===== config.mk =====
export PLATFORM = ihp-sg13g2
export DESIGN_NAME = traffic_lanes
export DESIGN_NICKNAME = d
export VERILOG_FILES = /design/src/rtl/traffic_pkg.sv /design/src/rtl/traffic_lane.sv /design/src/rtl/traffic_lanes.sv
export SDC_FILE = /design/constraint.sdc
export NUM_CORES = 1
export LEC_CHECK = 0
export ABC_AREA = 1
export BUFFER_PORTS_ARGS = -buffer_cell sg13g2_buf_2
export CAP_MARGIN = 20
export CORE_MARGIN = 20
export CORE_UTILIZATION = 50
export CTS_CLUSTER_DIAMETER = 100
export DETAILED_ROUTE_END_ITERATION = 8
export PLACE_DENSITY = 0.84
export SLEW_MARGIN = 10
export SYNTH_ARGS = -nofsm -noshare
export SYNTH_HDL_FRONTEND = slang
export SYNTH_SLANG_ARGS = --single-unit
export TNS_END_PERCENT = 5

===== constraint.sdc =====
create_clock -name clock -period 2.2 [get_ports clock]
set_clock_uncertainty 0.2 [all_clocks]
set_input_delay 0.22 -clock clock [delete_from_list [all_inputs] [get_ports clock]]
set_output_delay 0.22 -clock clock [all_outputs]
set_load 0.03 [all_outputs]

===== src/rtl/traffic_pkg.sv =====
// Shared types, per-row constants and helpers for the traffic lane field.
package traffic_pkg;

  // Spawn state of one lane: emitting dark gap cells or lit car cells.
  typedef enum logic {GAP, CAR} lane_state_t;

  // Ticks between shifts for each row (1 + row % 3); rows 0 and 15 are unused.
  localparam int unsigned LANE_PERIOD [16] = '{1, 2, 3, 1, 2, 3, 1, 2, 3, 1, 2, 3, 1, 2, 3, 1};

  // 1 = cars move toward increasing y (odd rows), 0 = toward decreasing y.
  localparam bit LANE_DIR [16] = '{0, 1, 0, 1, 0, 1, 0, 1, 0, 1, 0, 1, 0, 1, 0, 1};

  // Galois feedback mask applied when the bit shifted out is 1.
  localparam logic [15:0] LFSR_TAPS = 16'hB400;

  // Car length from two random bits: 1, 2, 3 or 2 cells.
  function automatic logic [1:0] car_len(input logic [1:0] r);
    unique case (r)
      2'b00:   car_len = 2'd1;
      2'b01:   car_len = 2'd2;
      2'b10:   car_len = 2'd3;
      default: car_len = 2'd2;
    endcase
  endfunction

endpackage


===== src/rtl/traffic_lane.sv =====
// One traffic row: period counter, gap/car spawn machine and 16-cell shift register.
module traffic_lane
  import traffic_pkg::*;
#(
  parameter int unsigned Period  = 1,
  parameter bit          ShiftUp = 1'b1
) (
  input  logic        clk_i,
  input  logic        rst_i,
  input  logic        tick_i,
  input  logic [1:0]  r_i,
  output logic [15:0] row_o
);

  localparam logic [1:0] Reload = 2'(Period - 1);

  logic [1:0]  per_q, per_d;
  lane_state_t state_q, state_d;
  logic [2:0]  rem_q, rem_d, rem_dec;
  logic [15:0] row_q, row_d;
  logic        spawn;

  // Next state: count ticks down; on expiry shift in one cell chosen by the spawn machine.
  always_comb begin
    per_d   = per_q;
    state_d = state_q;
    rem_d   = rem_q;
    row_d   = row_q;
    spawn   = 1'b0;
    rem_dec = rem_q - 3'd1;
    if (tick_i) begin
      if (per_q == 2'd0) begin
        per_d = Reload;
        unique case (state_q)
          GAP: begin
            spawn = 1'b0;
            if (rem_dec == 3'd0) begin
              state_d = CAR;
              rem_d   = {1'b0, car_len(r_i)};
            end else begin
              rem_d = rem_dec;
            end
          end
          CAR: begin
            spawn = 1'b1;
            if (rem_dec == 3'd0) begin
              state_d = GAP;
              rem_d   = 3'd2 + {1'b0, r_i};
            end else begin
              rem_d = rem_dec;
            end
          end
          default: ;
        endcase
        row_d = ShiftUp ? {row_q[14:0], spawn} : {spawn, row_q[15:1]};
      end else begin
        per_d = per_q - 2'd1;
      end
    end
  end

  // State registers with synchronous reset to an empty lane about to emit a 2-cell gap.
  always_ff @(posedge clk_i) begin
    if (rst_i) begin
      per_q   <= Reload;
      state_q <= GAP;
      rem_q   <= 3'd2;
      row_q   <= '0;
    end else begin
      per_q   <= per_d;
      state_q <= state_d;
      rem_q   <= rem_d;
      row_q   <= row_d;
    end
  end

  assign row_o = row_q;

endmodule


===== src/rtl/traffic_lanes.sv =====
// Scrolling red-car plane for the 16x16 matrix: tick divider, shared LFSR and
// lanes 1..14; rows 0 and 15 are always dark.
// Optional macro TRAFFIC_SPEEDUP_EN: each win pulse halves the tick period (up to 3 times).
module traffic_lanes
  import traffic_pkg::*;
#(
  parameter int unsigned TICK_DIV  = 25_000_000,
  parameter logic [15:0] LFSR_SEED = 16'hACE1
) (
  input  logic               clock,
  input  logic               reset,
  input  logic               enable,
  input  logic               win,
  output logic [15:0][15:0]  RedPixels
);

  localparam logic [31:0] TickDiv = 32'(TICK_DIV);

  logic [31:0] cnt_q, cnt_d, div_eff, wrap_at;
  logic [15:0] lfsr_q, lfsr_d;
  logic        tick;

`ifdef TRAFFIC_SPEEDUP_EN
  logic [1:0]  level_q, level_d;
  logic [31:0] div_shift;

  // Speed level saturates at 3; the divider never drops below one cycle per tick.
  always_comb begin
    div_shift = TickDiv >> level_q;
    div_eff   = (div_shift == '0) ? 32'd1 : div_shift;
    level_d   = level_q;
    if (enable && win && (level_q != 2'd3)) level_d = level_q + 2'd1;
  end

  // Speed level register.
  always_ff @(posedge clock) begin
    if (reset) level_q <= '0;
    else       level_q <= level_d;
  end
`else
  logic unused_win;
  assign unused_win = win;
  assign div_eff    = TickDiv;
`endif

  // Tick divider and LFSR advance; both freeze while enable is low.
  // A count already past a freshly lowered threshold wraps without a tick.
  always_comb begin
    wrap_at = div_eff - 32'd1;
    tick    = enable & (cnt_q == wrap_at);
    cnt_d   = cnt_q;
    lfsr_d  = lfsr_q;
    if (enable) begin
      cnt_d  = (cnt_q >= wrap_at) ? '0 : cnt_q + 32'd1;
      lfsr_d = (lfsr_q >> 1) ^ (lfsr_q[0] ? LFSR_TAPS : 16'h0000);
    end
  end

  // Divider and LFSR registers.
  always_ff @(posedge clock) begin
    if (reset) begin
      cnt_q  <= '0;
      lfsr_q <= LFSR_SEED;
    end else begin
      cnt_q  <= cnt_d;
      lfsr_q <= lfsr_d;
    end
  end

  logic [15:0] lane_row [1:14];

  // Lane x draws its random bits from LFSR bits x+1 and x (x+1 never wraps for x <= 14).
  for (genvar x = 1; x <= 14; x++) begin : g_lane
    traffic_lane #(
      .Period  (LANE_PERIOD[x]),
      .ShiftUp (LANE_DIR[x])
    ) u_lane (
      .clk_i  (clock),
      .rst_i  (reset),
      .tick_i (tick),
      .r_i    ({lfsr_q[x+1], lfsr_q[x]}),
      .row_o  (lane_row[x])
    );
  end

  // Assemble the plane; the safe rows stay hard-wired dark.
  always_comb begin
    RedPixels = '0;
    for (int x = 1; x <= 14; x++) RedPixels[x] = lane_row[x];
  end

endmodule

Yosys cells after proc, flatten, opt, wreduce, memory -nomap -nowiden
Cells that the tools add are included.
- logic and storage cells: 317
- input port bits: 4
- bits in registers: 356
- output and inout bits: 256
- reductions and logical operators: 56
- $add $sub $neg: 43
- order comparisons: 1
- multiplexer cells: 128
- equality and inequality tests: 15
- bitwise gates (word level): 16
- operators with widths (operator ; number):
    two-way mux 3 bit ; 28
    one-hot mux 3 bit (2 select lines) ; 14
    zero test 2 bit ; 28
    one-hot mux 1 bit (2 select lines) ; 28
    one-hot mux 2 bit (2 select lines) ; 14
    adder 2 x 2 -> 3 bit (first input constant) ; 14
    zero test 3 bit ; 14
    subtractor 3 x 1 -> 3 bit (second input constant) ; 14
    adder 32 x 1 -> 32 bit (second input constant) ; 1
    == test 32 x 25 -> 1 bit (second input constant) ; 1
    >= comparator 32 x 25 -> 1 bit (second input constant) ; 1
    two-way mux 32 bit ; 1
    == test 2 bit (second input constant) ; 14
    two-way mux 1 bit ; 28
    two-way mux 2 bit ; 14
    AND reduction 2 bit ; 14
    subtractor 2 x 1 -> 2 bit (second input constant) ; 14
    two-way mux 16 bit ; 1
    XOR 15 x 16 -> 16 bit ; 1
    inverter 1 bit ; 14
    AND 1 bit ; 1

Logic depth before layout (Yosys ltp)
Gate-level depths: netlist of the first run.
- word-level depth: 4
- mapped depth: 15
- gate-level depth less buffers: 13

Hierarchy
From an unflattened synthesis of the first run, not the netlist that was laid out.
- cells, all modules: 1728
- area, all modules: 29070.3 um2
- by module, submodules not included (module ; sequential area each (um2) ; cells an instance ; times used ; area an instance (um2)):
    traffic_lane (g_lane[14].u_lane ...) ; 1077.8 ; 104 ; 3 ; 1852.5
    traffic_lane (g_lane[13].u_lane ...) ; 1077.8 ; 109 ; 3 ; 1787.2
    traffic_lanes ; 2008.5 ; 259 ; 1 ; 3817.5
    traffic_lane (g_lane[11].u_lane ...) ; 1077.8 ; 102 ; 2 ; 1832.5
    traffic_lane (g_lane[12].u_lane ...) ; 1077.8 ; 105 ; 2 ; 1798.1
    traffic_lane (g_lane[3].u_lane ...) ; 1077.8 ; 110 ; 2 ; 1790.8
    traffic_lane (g_lane[10].u_lane ...) ; 1077.8 ; 98 ; 2 ; 1745.5

Least setup slack after synthesis of the first run
OpenSTA, ideal clock, no wires.
- path kind: flip-flop to flip-flop
- start: register cnt_q[19]
- end: register g_lane[12].u_lane.row_q[10]
- library setup time: 0.123 ns
- path slack: 0.569 ns
- arrival time: 1.309 ns
- clock period less this slack: 1.631 ns
- path buffers: 2
- stages on the path, launching flop included: 14
- data required time: 1.877 ns
- path through: dfrbpq_1 nand2_2 inv_2 nand4_1 nor2b_2 inv_1 nor3_2 nand2_2 buf_4 nor3_2 inv_4 buf_4 o21ai_1 a21oi_1
- longest elaborated chain between the ends: 3
- ends and longest elaborated chain (what ; RTL line ; RTL):
    from (decl) ; traffic_lanes.sv:19 ; logic [31:0] cnt_q, cnt_d, div_eff, wrap_at;
    from (signal assigned) ; traffic_lanes.sv:65 ; cnt_q <= cnt_d;
    == test 32 x 25 -> 1 bit ; traffic_lanes.sv:50 ; tick = enable & (cnt_q == wrap_at);
    AND 1 bit ; traffic_lanes.sv:50 ;
    AND reduction 2 bit (no line) ; n/a ;
    to (signal assigned) ; traffic_lane.sv:73 ; row_q <= row_d;
    to (decl) ; traffic_lane.sv:20 ; logic [15:0] row_q, row_d;
No other way between the ends.
A chain may end at the register's enable or synchronous reset.

Worst setup path after layout of the first run
- start: register cnt_q[11]
- end: register g_lane[9].u_lane.rem_q[1]
- longest elaborated chain between the ends: 3
- ends and longest elaborated chain (what ; RTL line ; RTL):
    == test 32 x 25 -> 1 bit ; traffic_lanes.sv:50 ;
    AND 1 bit ; traffic_lanes.sv:50 ;
    AND reduction 2 bit (no line) ; n/a ;
    to (signal assigned) ; traffic_lane.sv:72 ; rem_q <= rem_d;
    to (decl) ; traffic_lane.sv:19 ; logic [2:0] rem_q, rem_d, rem_dec;
No other way between the ends.

==> results of run 1 <==
-- flip-flops by register name, summed over array words and instances (netlist names) --
register               cells
cnt_q                     25
g_lane.u_lane.per_q       28
g_lane.u_lane.rem_q       42
g_lane.u_lane.row_o      224
g_lane.u_lane.state_q     14
lfsr_q                    16
-- metal layers --
metal	routed length, µm	track usage, %
Metal4	1860	0.194
Metal5	9	0
Metal3	22300	13.1
Metal2	30900	24.0
-- worst max-delay path: stages (launching register included) --
cell and delay [ns]:
dfrbpq_1 0.20, nand2_1 0.09, nor3_2 0.12, nand3_1 0.14, buf_1 0.10, nor4_2 0.11
nand2_2 0.09, buf_1 0.13, buf_1 0.14, nor3_2 0.15, buf_2 0.16, nand2_1 0.07
a221oi_1 0.17, nand2_1 0.07
-- synthesized netlist by cell type (35+ instances only) --
master and count:
a21oi_1 313, nand2_1 76, buf_2 35, nor3_1 59
dfrbpq_1 349, nand3_1 52, buf_1 86, o21ai_1 323
nor2_1 51, inv_1 265
-- stage by stage --
stage	setup WS [ns]	area [µm²]	hold WS [ns]	power [µW]	util [%]
finish	0.135	36200	0.0855	14200	64.7
global route	-0.0626	36200	0.0978	14500	64.7
global placement	0.199	33500	0.0694	8900	60.0
floorplan	0.569	31400	0.0593	8850	-
CTS	0.0762	36000	0.0806	14200	64.4
detailed placement	0.0976	33500	0.0715	8910	60.0
-- cell type report --
class	count	area, µm²	area share (%)
clock buffer	58	2410	6.67
inverter	281	1570	4.35
multi-input combinational	964	8880	24.6
sequential	349	17100	47.3
tie	381	2770	7.65
timing repair buffer	395	3430	9.50
-- power breakdown --
part	total (µW)	switching, µW	internal [µW]
Combinational	292	235	57.1
Clock	5300	1810	3490
Sequential	8570	20.2	8550
Total	14200	2060	12100
-- worst min-delay path by stage --
stage                                                  from                                       to  slack [ns]
finish               g_lane[7].u_lane.per_q[1]$_SDFFE_PP0P_   g_lane[7].u_lane.per_q[1]$_SDFFE_PP0P_        0.09
global route         g_lane[7].u_lane.per_q[1]$_SDFFE_PP0P_   g_lane[7].u_lane.per_q[1]$_SDFFE_PP0P_         0.1
CTS                  g_lane[1].u_lane.per_q[1]$_SDFFE_PP0P_   g_lane[1].u_lane.per_q[1]$_SDFFE_PP0P_        0.08
detailed placement   g_lane[1].u_lane.per_q[1]$_SDFFE_PP0P_   g_lane[1].u_lane.per_q[1]$_SDFFE_PP0P_        0.07
global placement    g_lane[10].u_lane.per_q[1]$_SDFFE_PP0P_  g_lane[10].u_lane.per_q[1]$_SDFFE_PP0P_        0.07
floorplan           g_lane[10].u_lane.per_q[1]$_SDFFE_PP0P_  g_lane[10].u_lane.per_q[1]$_SDFFE_PP0P_        0.06
-- timing repair --
item / in CTS / in global routing
gates resized for setup: 0 / 22
hold endpoints to repair: 9 / 0
endpoints found under the setup margin: 0 / 106
setup buffers: 0 / 8
hold buffers: 2 / 0
-- logic make-up (layout without fill, tap and decap cells) --
group                  Yosys count  after routing  share of synthesized area [%]
AO/OA/AOI/OAI                  652            652                           20.9
XOR/XNOR                        13             13                          0.660
buffers and inverters          413            734                           9.37
flip-flops                     349            349                           59.8
other                            2            381                         0.0507
AND/OR/NAND/NOR                299            299                           9.30
==> flow_metrics.py, run 1 <==
metrics = {
    "final_layout": {
        "drive_above_1_share_pct": 15.0,
        "final_cells": 2428,
        "diodes": 0,
        "n_fill_cell": 2710,
        "syn2layout_area_growth_pct": 26.4,
        "final_nets": 2429,
        "final_cell_mix": "dfrbpq_1 (349), tiehi (349), o21ai_1 (323)",
    },
    "critical_path": {
        "r2r_cells": 13,
        "crit_arrival_ns": 2.06,
        "crit_end": "g_lane[9].u_lane.rem_q[1]$_SDFFE_PP1P_",
        "endpoint_kind": "register",
        "reg2reg_to": "g_lane[9].u_lane.rem_q[1]$_SDFFE_PP1P_",
        "critPathRequiredTime_ns": 2.20,
        "crit_start": "cnt_q[11]$_SDFFE_PP0P_",
        "rr_startpoint": "cnt_q[11]$_SDFFE_PP0P_",
        "critPathLaunchType": "register",
        "path_class": "reg2reg",
        "path_max_fanout": 7,
        "r2r_slack_ns": 0.13,
    },
    "yosys": {
        "synth_area_per_cell_um2": 16.6,
        "synthFlopType": "dfrbpq_1",
        "ys_types": 33,
        "synth.top_cells.by_area": "dfrbpq_1 (60%), o21ai_1 (10%), a21oi_1 (9.9%)",
        "synth_top_area_share_pct": 59.8,
        "synth_seq_area_share_pct": 59.8,
        "synth_area_mm2": 0.0286,
        "synth_cells": 1728,
        "yosysTopAreaCell": "dfrbpq_1",
        "ys_ff_latch": 349,
        "yosysWarnings": 1,
    },
    "place": {
        "dp_cells": 2360,
        "place_congestion": 0.527,
        "dpl.hpwl_um": 42700,
        "port_buffers": 226,
    },
    "clocking": {
        "clkSinkCount": 349,
        "clock_latency_ns": 0.32,
        "clk_pin_slew_ns": 0.03,
        "root_buffer": "buf_8",
        "cts_buffer_depth": 3,
        "cts-htree-levels": 3,
        "cts_made_buffers": 53,
        "cts_tree": "built",
    },
    "sta": {
        "fin_setup_tns_ns": 0,
        "rsz0062_at_grt": "yes",
        "finalCritPeriodShare_pct": 93.9,
        "max_freq_mhz": 484,
        "hold_viol": 0,
        "slew_violations": 0,
        "setup_violations": 0,
        "fanout_violations": 0,
        "maxSlewHeadroom_pct": 90.4,
        "worst_pin_slew_ns": 0.241,
        "fin_crit_ns": 2.07,
    },
    "worst_hold_path": {
        "hold_class": "reg2reg",
        "hold_path_depth": 2,
    },
    "global_route": {
        "grt-ovfl-total": 0,
        "grt_max_degree": 9,
        "grt_pass1_wl_um": 86400,
        "grtUsageTotal_pct": 9.03,
        "grt_pass1_vias": 13298,
        "antenna_found_initial": 0,
    },
    "route": {
        "drt_iter0_drc": 714,
        "drcViolationCount": 0,
        "drt-pass1-iter-count": 5,
        "ant_nets": 0,
        "wl_per_cell_um": 22.7,
        "totalWireLength_um": 55000,
        "via_per_inst": 5.51,
        "vias": 13369,
    },
    "run_status": {
        "outcome": "complete, no violations",
    },
    "floorplanning": {
        "tap_cells": 0,
        "ios": 260,
        "die_h_um": 279,
        "start_util_pct": 51.2,
        "core_area_mm2": 0.0559,
        "fp.dieW_um": 279,
        "dieArea_mm2": 0.0779,
        "rows": 62,
    },
    "power_and_ir_drop": {
        "vdd_drop_max_v": 0.00929,
        "p_leak_uw": 1.45,
        "p_per_area_mw_per_mm2": 391,
    },
    "flow_run": {
        "drv_cap": 0,
    },
}
No activity file was read; power rests on OpenSTA's default activity.
==> inputs of run 2 (changes only) <==
Settings changed: ABC_AREA 1 to default, PLACE_DENSITY 0.84 to 0.83.
==> run 2 against run 1 <==
Non-clock buffer count grew 3. Utilization fell by 2.5 points. Cell count rose by 1.9%. Flip-flop and latch count did not move. Critical endpoint is now g_lane[11].u_lane.row_o[10]$_SDFFE_PP0P_. Highest routed layer unchanged. Wire length up 3.8%.
==> flow_metrics.py, run 2 <==
metrics = {
    "final_layout": {
        "drive_above_1_share_pct": 14.1,
        "n_fill_cell": 3026,
        "final_cells": 2473,
        "multi_input_area_mm2": 0.0111,
        "final_common_cell": "nand2_1",
        "regArea_mm2": 0.0171,
        "syn2layout_area_growth_pct": 21.3,
        "final_cell_mix": "nand2_1 (520), dfrbpq_1 (349), tiehi (349)",
        "largest_reg_flops": 224,
        "diodes": 0,
        "final_nets": 2474,
    },
    "global_route": {
        "antenna_found_initial": 0,
        "grt_use_metal3_pct": 13.6,
        "grt-ovfl-total": 0,
        "grtUsageTotal_pct": 8.88,
        "metal4_usage_pct": 0.110,
        "grt_max_degree": 9,
        "grt_busiest_layer": "Metal2",
        "grt_pass1_vias": 13758,
        "grt_pass1_wl_um": 90400,
        "grtUsagemetal2_pct": 22.7,
    },
    "yosys": {
        "synth.top_cells.by_area": "dfrbpq_1 (56%), nand2_1 (12%), a21oi_1 (8.5%)",
        "yosysTopAreaCell": "dfrbpq_1",
        "synthFlopType": "dfrbpq_1",
        "synth_area_per_cell_um2": 16.7,
        "synth_area_mm2": 0.0306,
        "ys_ff_latch": 349,
        "synth_cells": 1831,
        "yosysWarnings": 1,
        "synth_top_area_share_pct": 55.8,
        "yosysMostFrequentCell": "nand2_1",
        "ys_types": 34,
        "synthTopCellsByCount": "nand2_1 (520), dfrbpq_1 (349), a21oi_1 (288)",
        "synth_seq_area_share_pct": 55.8,
    },
    "clocking": {
        "clkSinkCount": 349,
        "cts-htree-levels": 3,
        "root_buffer": "buf_8",
        "clock_latency_ns": 0.32,
        "cts_made_buffers": 53,
        "cts_buffer_depth": 3,
        "cts_tree": "built",
        "clk_pin_slew_ns": 0.03,
    },
    "critical_path": {
        "rr_startpoint": "cnt_q[6]$_SDFFE_PP0P_",
        "path_max_fanout": 8,
        "r2r_cells": 8,
        "r2r_slack_ns": 0.1,
        "reg2reg_to": "g_lane[11].u_lane.row_o[10]$_SDFFE_PP0P_",
        "critPathRequiredTime_ns": 2.17,
        "path_class": "reg2reg",
        "endpoint_kind": "register",
        "critPathLaunchType": "register",
        "crit_arrival_ns": 2.08,
    },
    "floorplanning": {
        "die_h_um": 288,
        "fp.dieW_um": 288,
        "core_area_mm2": 0.0598,
        "rows": 64,
        "dieArea_mm2": 0.0827,
        "ios": 260,
        "start_util_pct": 51.2,
        "tap_cells": 0,
    },
    "power_and_ir_drop": {
        "p_per_area_mw_per_mm2": 380,
        "power.total_uw": 14100,
        "vdd_drop_max_v": 0.0139,
        "p_leak_uw": 1.62,
    },
    "flow_run": {
        "drv_cap": 0,
    },
    "sta": {
        "fin_crit_ns": 2.10,
        "hold_viol": 0,
        "finalCritPeriodShare_pct": 95.6,
        "slew_violations": 0,
        "maxSlewHeadroom_pct": 82.9,
        "rsz0062_at_grt": "yes",
        "setup_violations": 0,
        "max_freq_mhz": 476,
        "worst_pin_slew_ns": 0.430,
        "fanout_violations": 0,
        "fin_setup_tns_ns": 0,
        "hold_slack_ns": 0.0957,
    },
    "route": {
        "drt-pass1-iter-count": 4,
        "ant_nets": 0,
        "drt_iter0_drc": 781,
        "dr_wl_metal3_um": 24200,
        "drt-metal2-wl_um": 31500,
        "vias": 13529,
        "totalWireLength_um": 57200,
        "via_per_inst": 5.47,
        "dr_wl_metal4_um": 1390,
        "drcViolationCount": 0,
        "wl_per_cell_um": 23.1,
    },
    "place": {
        "place_congestion": 0.542,
        "dp_cells": 2411,
        "dpl.hpwl_um": 43900,
        "port_buffers": 226,
    },
    "worst_hold_path": {
        "hp-start": "g_lane[13].u_lane.row_o[15]$_SDFFE_PP0P_",
        "hold_class": "reg2reg",
        "hold_path_depth": 2,
        "holdPathEnd": "g_lane[13].u_lane.row_o[15]$_SDFFE_PP0P_",
    },
    "run_status": {
        "outcome": "complete, no violations",
    },
}
[run 2: cell count changes after synthesis, sizes merged, moves of 20 or more]
cell	previous run	this run
inv	281	46
nor4	5	37
o21ai	323	36
nand2	79	520
buf	132	193
or3	0	20
a21oi	314	291
xnor2	7	28
nor2	54	85
[run 2: per-layer routing]
layer,vias up,share of wire [%]
Metal2,6065,55
Metal5,-,0.066
Metal4,4,2.4
Metal3,263,42
Metal1,7197,-
[run 2: worst max-delay path, cell delays in order, from the launching register on]
cell	delay, ns
dfrbpq_1	0.22
or4_1	0.27
or4_1	0.25
buf_4	0.13
buf_2	0.16
nor4_2	0.30
buf_2	0.22
nand2_1	0.08
a21oi_1	0.12
[run 2: cell families (layout without fill, tap and decap cells)]
family | Yosys count | after routing | share of synthesized area (%)
other | 2 | 381 | 0.0474
AOI/OAI and AO/OA | 353 | 353 | 10.8
muxes | 7 | 7 | 0.415
and+or+nand+nor | 835 | 835 | 22.8
DFF | 349 | 349 | 55.8
xor gates and xnor gates | 46 | 46 | 2.18
buffers and inverters | 239 | 502 | 7.92
[run 2: area by class of cell]
type | count | area share [%]
Multi-Input combinational cell | 1241 | 29.9
Inverter | 46 | 0.674
Tie cell | 381 | 7.44
Clock buffer | 58 | 6.49
Sequential cell | 349 | 46.0
Timing Repair Buffer | 398 | 9.51
[run 2: worst max path at each step]
stage                                       from                                       end  slack (ns)  depth (start not counted)
final                      cnt_q[6]$_SDFFE_PP0P_  g_lane[11].u_lane.row_o[10]$_SDFFE_PP0P_         0.1                          8
after global routing      cnt_q[12]$_SDFFE_PP0P_  g_lane[11].u_lane.row_o[10]$_SDFFE_PP0P_       -0.03                          8
after CTS                                 enable   g_lane[4].u_lane.row_o[15]$_SDFFE_PP0P_        0.07                         11
after detailed placement  cnt_q[12]$_SDFFE_PP0P_    g_lane[5].u_lane.row_o[6]$_SDFFE_PP0P_        0.13                          8
after global placement                    enable   g_lane[4].u_lane.row_o[10]$_SDFFE_PP0P_        0.22                         10
after floorplan                           enable   g_lane[13].u_lane.rem_q[0]$_SDFFE_PP0P_        0.53                         10
[run 2: where the power goes]
part           total, µW  internal, µW  switching, µW
clock               5300          3480           1810
combinational        236          40.7            195
sequential          8570          8540           28.7
total              14100         12100           2040
[run 2: stage by stage]
step | util [%] | cell area [µm²] | setup WS (ns)
global placement | 58.0 | 34700 | 0.216
detailed placement | 58.0 | 34700 | 0.132
finish | 62.1 | 37200 | 0.0973
floorplan | - | 33400 | 0.527
global route | 62.1 | 37200 | -0.0306
CTS | 62.1 | 37100 | 0.0688
[run 2: repair_timing]
| item | 4_1_cts | 5_1_grt |
|---|---|---|
| gates resized for setup | 0 | 3 |
| hold buffers | 2 | 0 |
| hold endpoints to repair | 3 | 0 |
| setup buffers | 0 | 2 |
| endpoints found under the setup margin | 0 | 55 |
==> inputs of run 3 (changes only) <==
Settings changed: CORE_MARGIN 20 to 24, TNS_END_PERCENT 5 to 10.
Clock period 2.2 ns to 1.94 ns, I/O delays scaled along.
==> run 3 against run 2 <==
Power rose by 14%. Global-route usage fell by 0.32 points. Sequential share of layout area fell by 0.48 points. Cell count rose by 1.4%. Final area rose by 1.1%. First-iteration DRC count fell by 12%. Hold slack got worse by 0.063 ns. Sequential power rose by 13%. Non-clock buffer count rose by 34. Die area rose by 5.6%. Combinational power rose by 14%.
==> flow_metrics.py, run 3 (same netlist as run 2, synthesis figures left out) <==
metrics = {
    "clocking": {
        "clk_pin_slew_ns": 0.03,
        "cts_tree": "built",
        "cts_made_buffers": 53,
        "cts_buffer_depth": 3,
        "clkSinkCount": 349,
        "clock_latency_ns": 0.32,
        "cts-htree-levels": 3,
        "root_buffer": "buf_8",
    },
    "critical_path": {
        "max_stage_delay_ns": 0.29,
        "critPathSlowestCell": "or4_1",
        "path_delay_family": "simple AND/OR/NAND/NOR gates",
        "crit_arrival_ns": 1.87,
        "cpMostUsedCell": "buf_4",
        "endpoint_kind": "register",
        "path_max_fanout": 8,
        "crit_chain": "nand4_1, or4_1, buf_4, buf_1, nor4_2, buf_4, buf_2, nand2_1, a21oi_1",
        "critPathLaunchType": "register",
        "worst-path-buf-inv": 4,
        "path_class": "reg2reg",
        "critPathRequiredTime_ns": 1.93,
    },
    "route": {
        "ant_nets": 0,
        "wl_per_cell_um": 23.8,
        "vias": 13754,
        "totalWireLength_um": 59700,
        "via_per_inst": 5.49,
        "drcViolationCount": 0,
        "drt-pass1-iter-count": 4,
        "drt_iter0_drc": 686,
    },
    "floorplanning": {
        "core_area_mm2": 0.0598,
        "start_util_pct": 51.2,
        "rows": 64,
        "dieArea_mm2": 0.0873,
        "tap_cells": 0,
        "fp.dieW_um": 296,
        "die_h_um": 296,
        "ios": 260,
    },
    "final_layout": {
        "n_fill_cell": 2963,
        "final_cell_mix": "nand2_1 (520), tiehi (349), dfrbpq_1 (346)",
        "final_core_util_pct": 62.8,
        "drive_above_1_share_pct": 15.5,
        "largest_reg_flops": 224,
        "final_common_cell": "nand2_1",
        "diodes": 0,
        "multi_input_area_mm2": 0.0111,
        "regArea_mm2": 0.0171,
        "syn2layout_area_growth_pct": 22.6,
        "final_nets": 2508,
    },
    "power_and_ir_drop": {
        "p_seq_share_pct": 60.7,
        "internal-power_uw": 13700,
        "p_leak_uw": 1.61,
        "power.total_uw": 16000,
        "vdd_drop_max_v": 0.0102,
        "p_per_area_mw_per_mm2": 427,
        "clock_power_share_pct": 37.7,
        "p_sw_share_pct": 14.6,
        "power_frac_comb_pct": 1.7,
        "switchingPower_uw": 2340,
    },
    "sta": {
        "fanout_violations": 0,
        "max_freq_mhz": 532,
        "hold_viol": 0,
        "slew_violations": 0,
        "finalWorstSetupSlack_ns": 0.0592,
        "fin_crit_ns": 1.88,
        "hold_slack_ns": 0.0327,
        "setup_violations": 0,
        "maxSlewHeadroom_pct": 81.9,
        "worst_pin_slew_ns": 0.453,
        "finalCritPeriodShare_pct": 96.9,
        "fin_setup_tns_ns": 0,
        "rsz0062_at_grt": "yes",
    },
    "global_route": {
        "grt_busiest_layer": "Metal2",
        "grt_pass1_wl_um": 92400,
        "grt_max_degree": 9,
        "grt-ovfl-total": 0,
        "grtUsagemetal2_pct": 21.7,
        "grt_use_metal3_pct": 13.2,
        "metal4_usage_pct": 0.183,
        "grtUsageTotal_pct": 8.57,
        "grt_pass1_vias": 13764,
        "antenna_found_initial": 0,
    },
    "place": {
        "port_buffers": 226,
        "place_congestion": 0.543,
        "dpl.hpwl_um": 45700,
        "pre_cts_ws_ns": -0.0506,
    },
    "run_status": {
        "outcome": "complete, no violations",
    },
    "flow_run": {
        "drv_cap": 0,
    },
    "worst_hold_path": {
        "hold_class": "in2reg",
    },
}
==> run 3: changes by cell type in the layout (fill, tap and decap cells not counted) <==
cell	before	now
buf_2	246	271
buf_4	7	13
buf_8	18	23
dfrbpq_1	349	346
dfrbpq_2	0	3
dlygate4sd3_1	2	0
==> run 3: area by class of cell <==
class	count	share of cell area (%)
inverter	46	0.667
sequential	349	45.5
clock buffer	58	6.42
timing repair buffer	432	10.5
multi-input combinational	1241	29.5
tie	381	7.36
==> run 3: path summary, 6_finish.rpt <==
| kind | start | end | slack (ns) | depth (start not counted) |
|---|---|---|---|---|
| worst max register to register | cnt_q[2]$_SDFFE_PP0P_ | g_lane[11].u_lane.row_o[13]$_SDFFE_PP0P_ | 0.06 | 9 |
| worst min-delay path | enable | cnt_q[3]$_SDFFE_PP0P_ | 0.03 | 4 |
| worst min register to register | g_lane[14].u_lane.row_o[0]$_SDFFE_PP0P_ | g_lane[14].u_lane.row_o[0]$_SDFFE_PP0P_ | 0.09 | 2 |
| worst max-delay path | cnt_q[2]$_SDFFE_PP0P_ | g_lane[11].u_lane.row_o[13]$_SDFFE_PP0P_ | 0.06 | 9 |
==> run 3: layer usage <==
metal / wire, µm / vias up / part of all wire [%]
Metal3: 25500 / 285 / 43
Metal5: 8 / - / 0.013
Metal1: - / 7264 / -
Metal2: 32500 / 6201 / 54
Metal4: 1660 / 4 / 2.8
==> run 3: what timing repair did <==
| action | CTS | global route |
|---|---|---|
| pin swaps | 1 | 7 |
| setup endpoints to repair | 11 | 192 |
| setup buffers | 2 | 13 |
| resized for setup | 1 | 13 |
| hold buffers | 0 | 0 |
==> run 3: worst min-delay path, stage by stage <==
cell     delay, ns
buf_2         0.09
and4_1        0.12
xnor2_1       0.08
nor2_1        0.03
==> run 3: metrics by stage <==
stage | std cells | instance area [µm²]
after floorplan | 2210 | 33400
after global placement | 2434 | 35000
after detailed placement | 2434 | 35000
after CTS | 2494 | 37400
after global routing | 2507 | 37600
final | 2507 | 37600
==> run 3: power by group through the flow <==
| stage | clock network (µW) | registers (µW) | logic, µW |
|---|---|---|---|
| floorplan | 0 | 9770 | 238 |
| global placement | 0 | 9800 | 241 |
| detailed placement | 0 | 9800 | 247 |
| CTS | 6100 | 9720 | 249 |
| global route | 6360 | 9720 | 305 |
| finish | 6040 | 9720 | 268 |
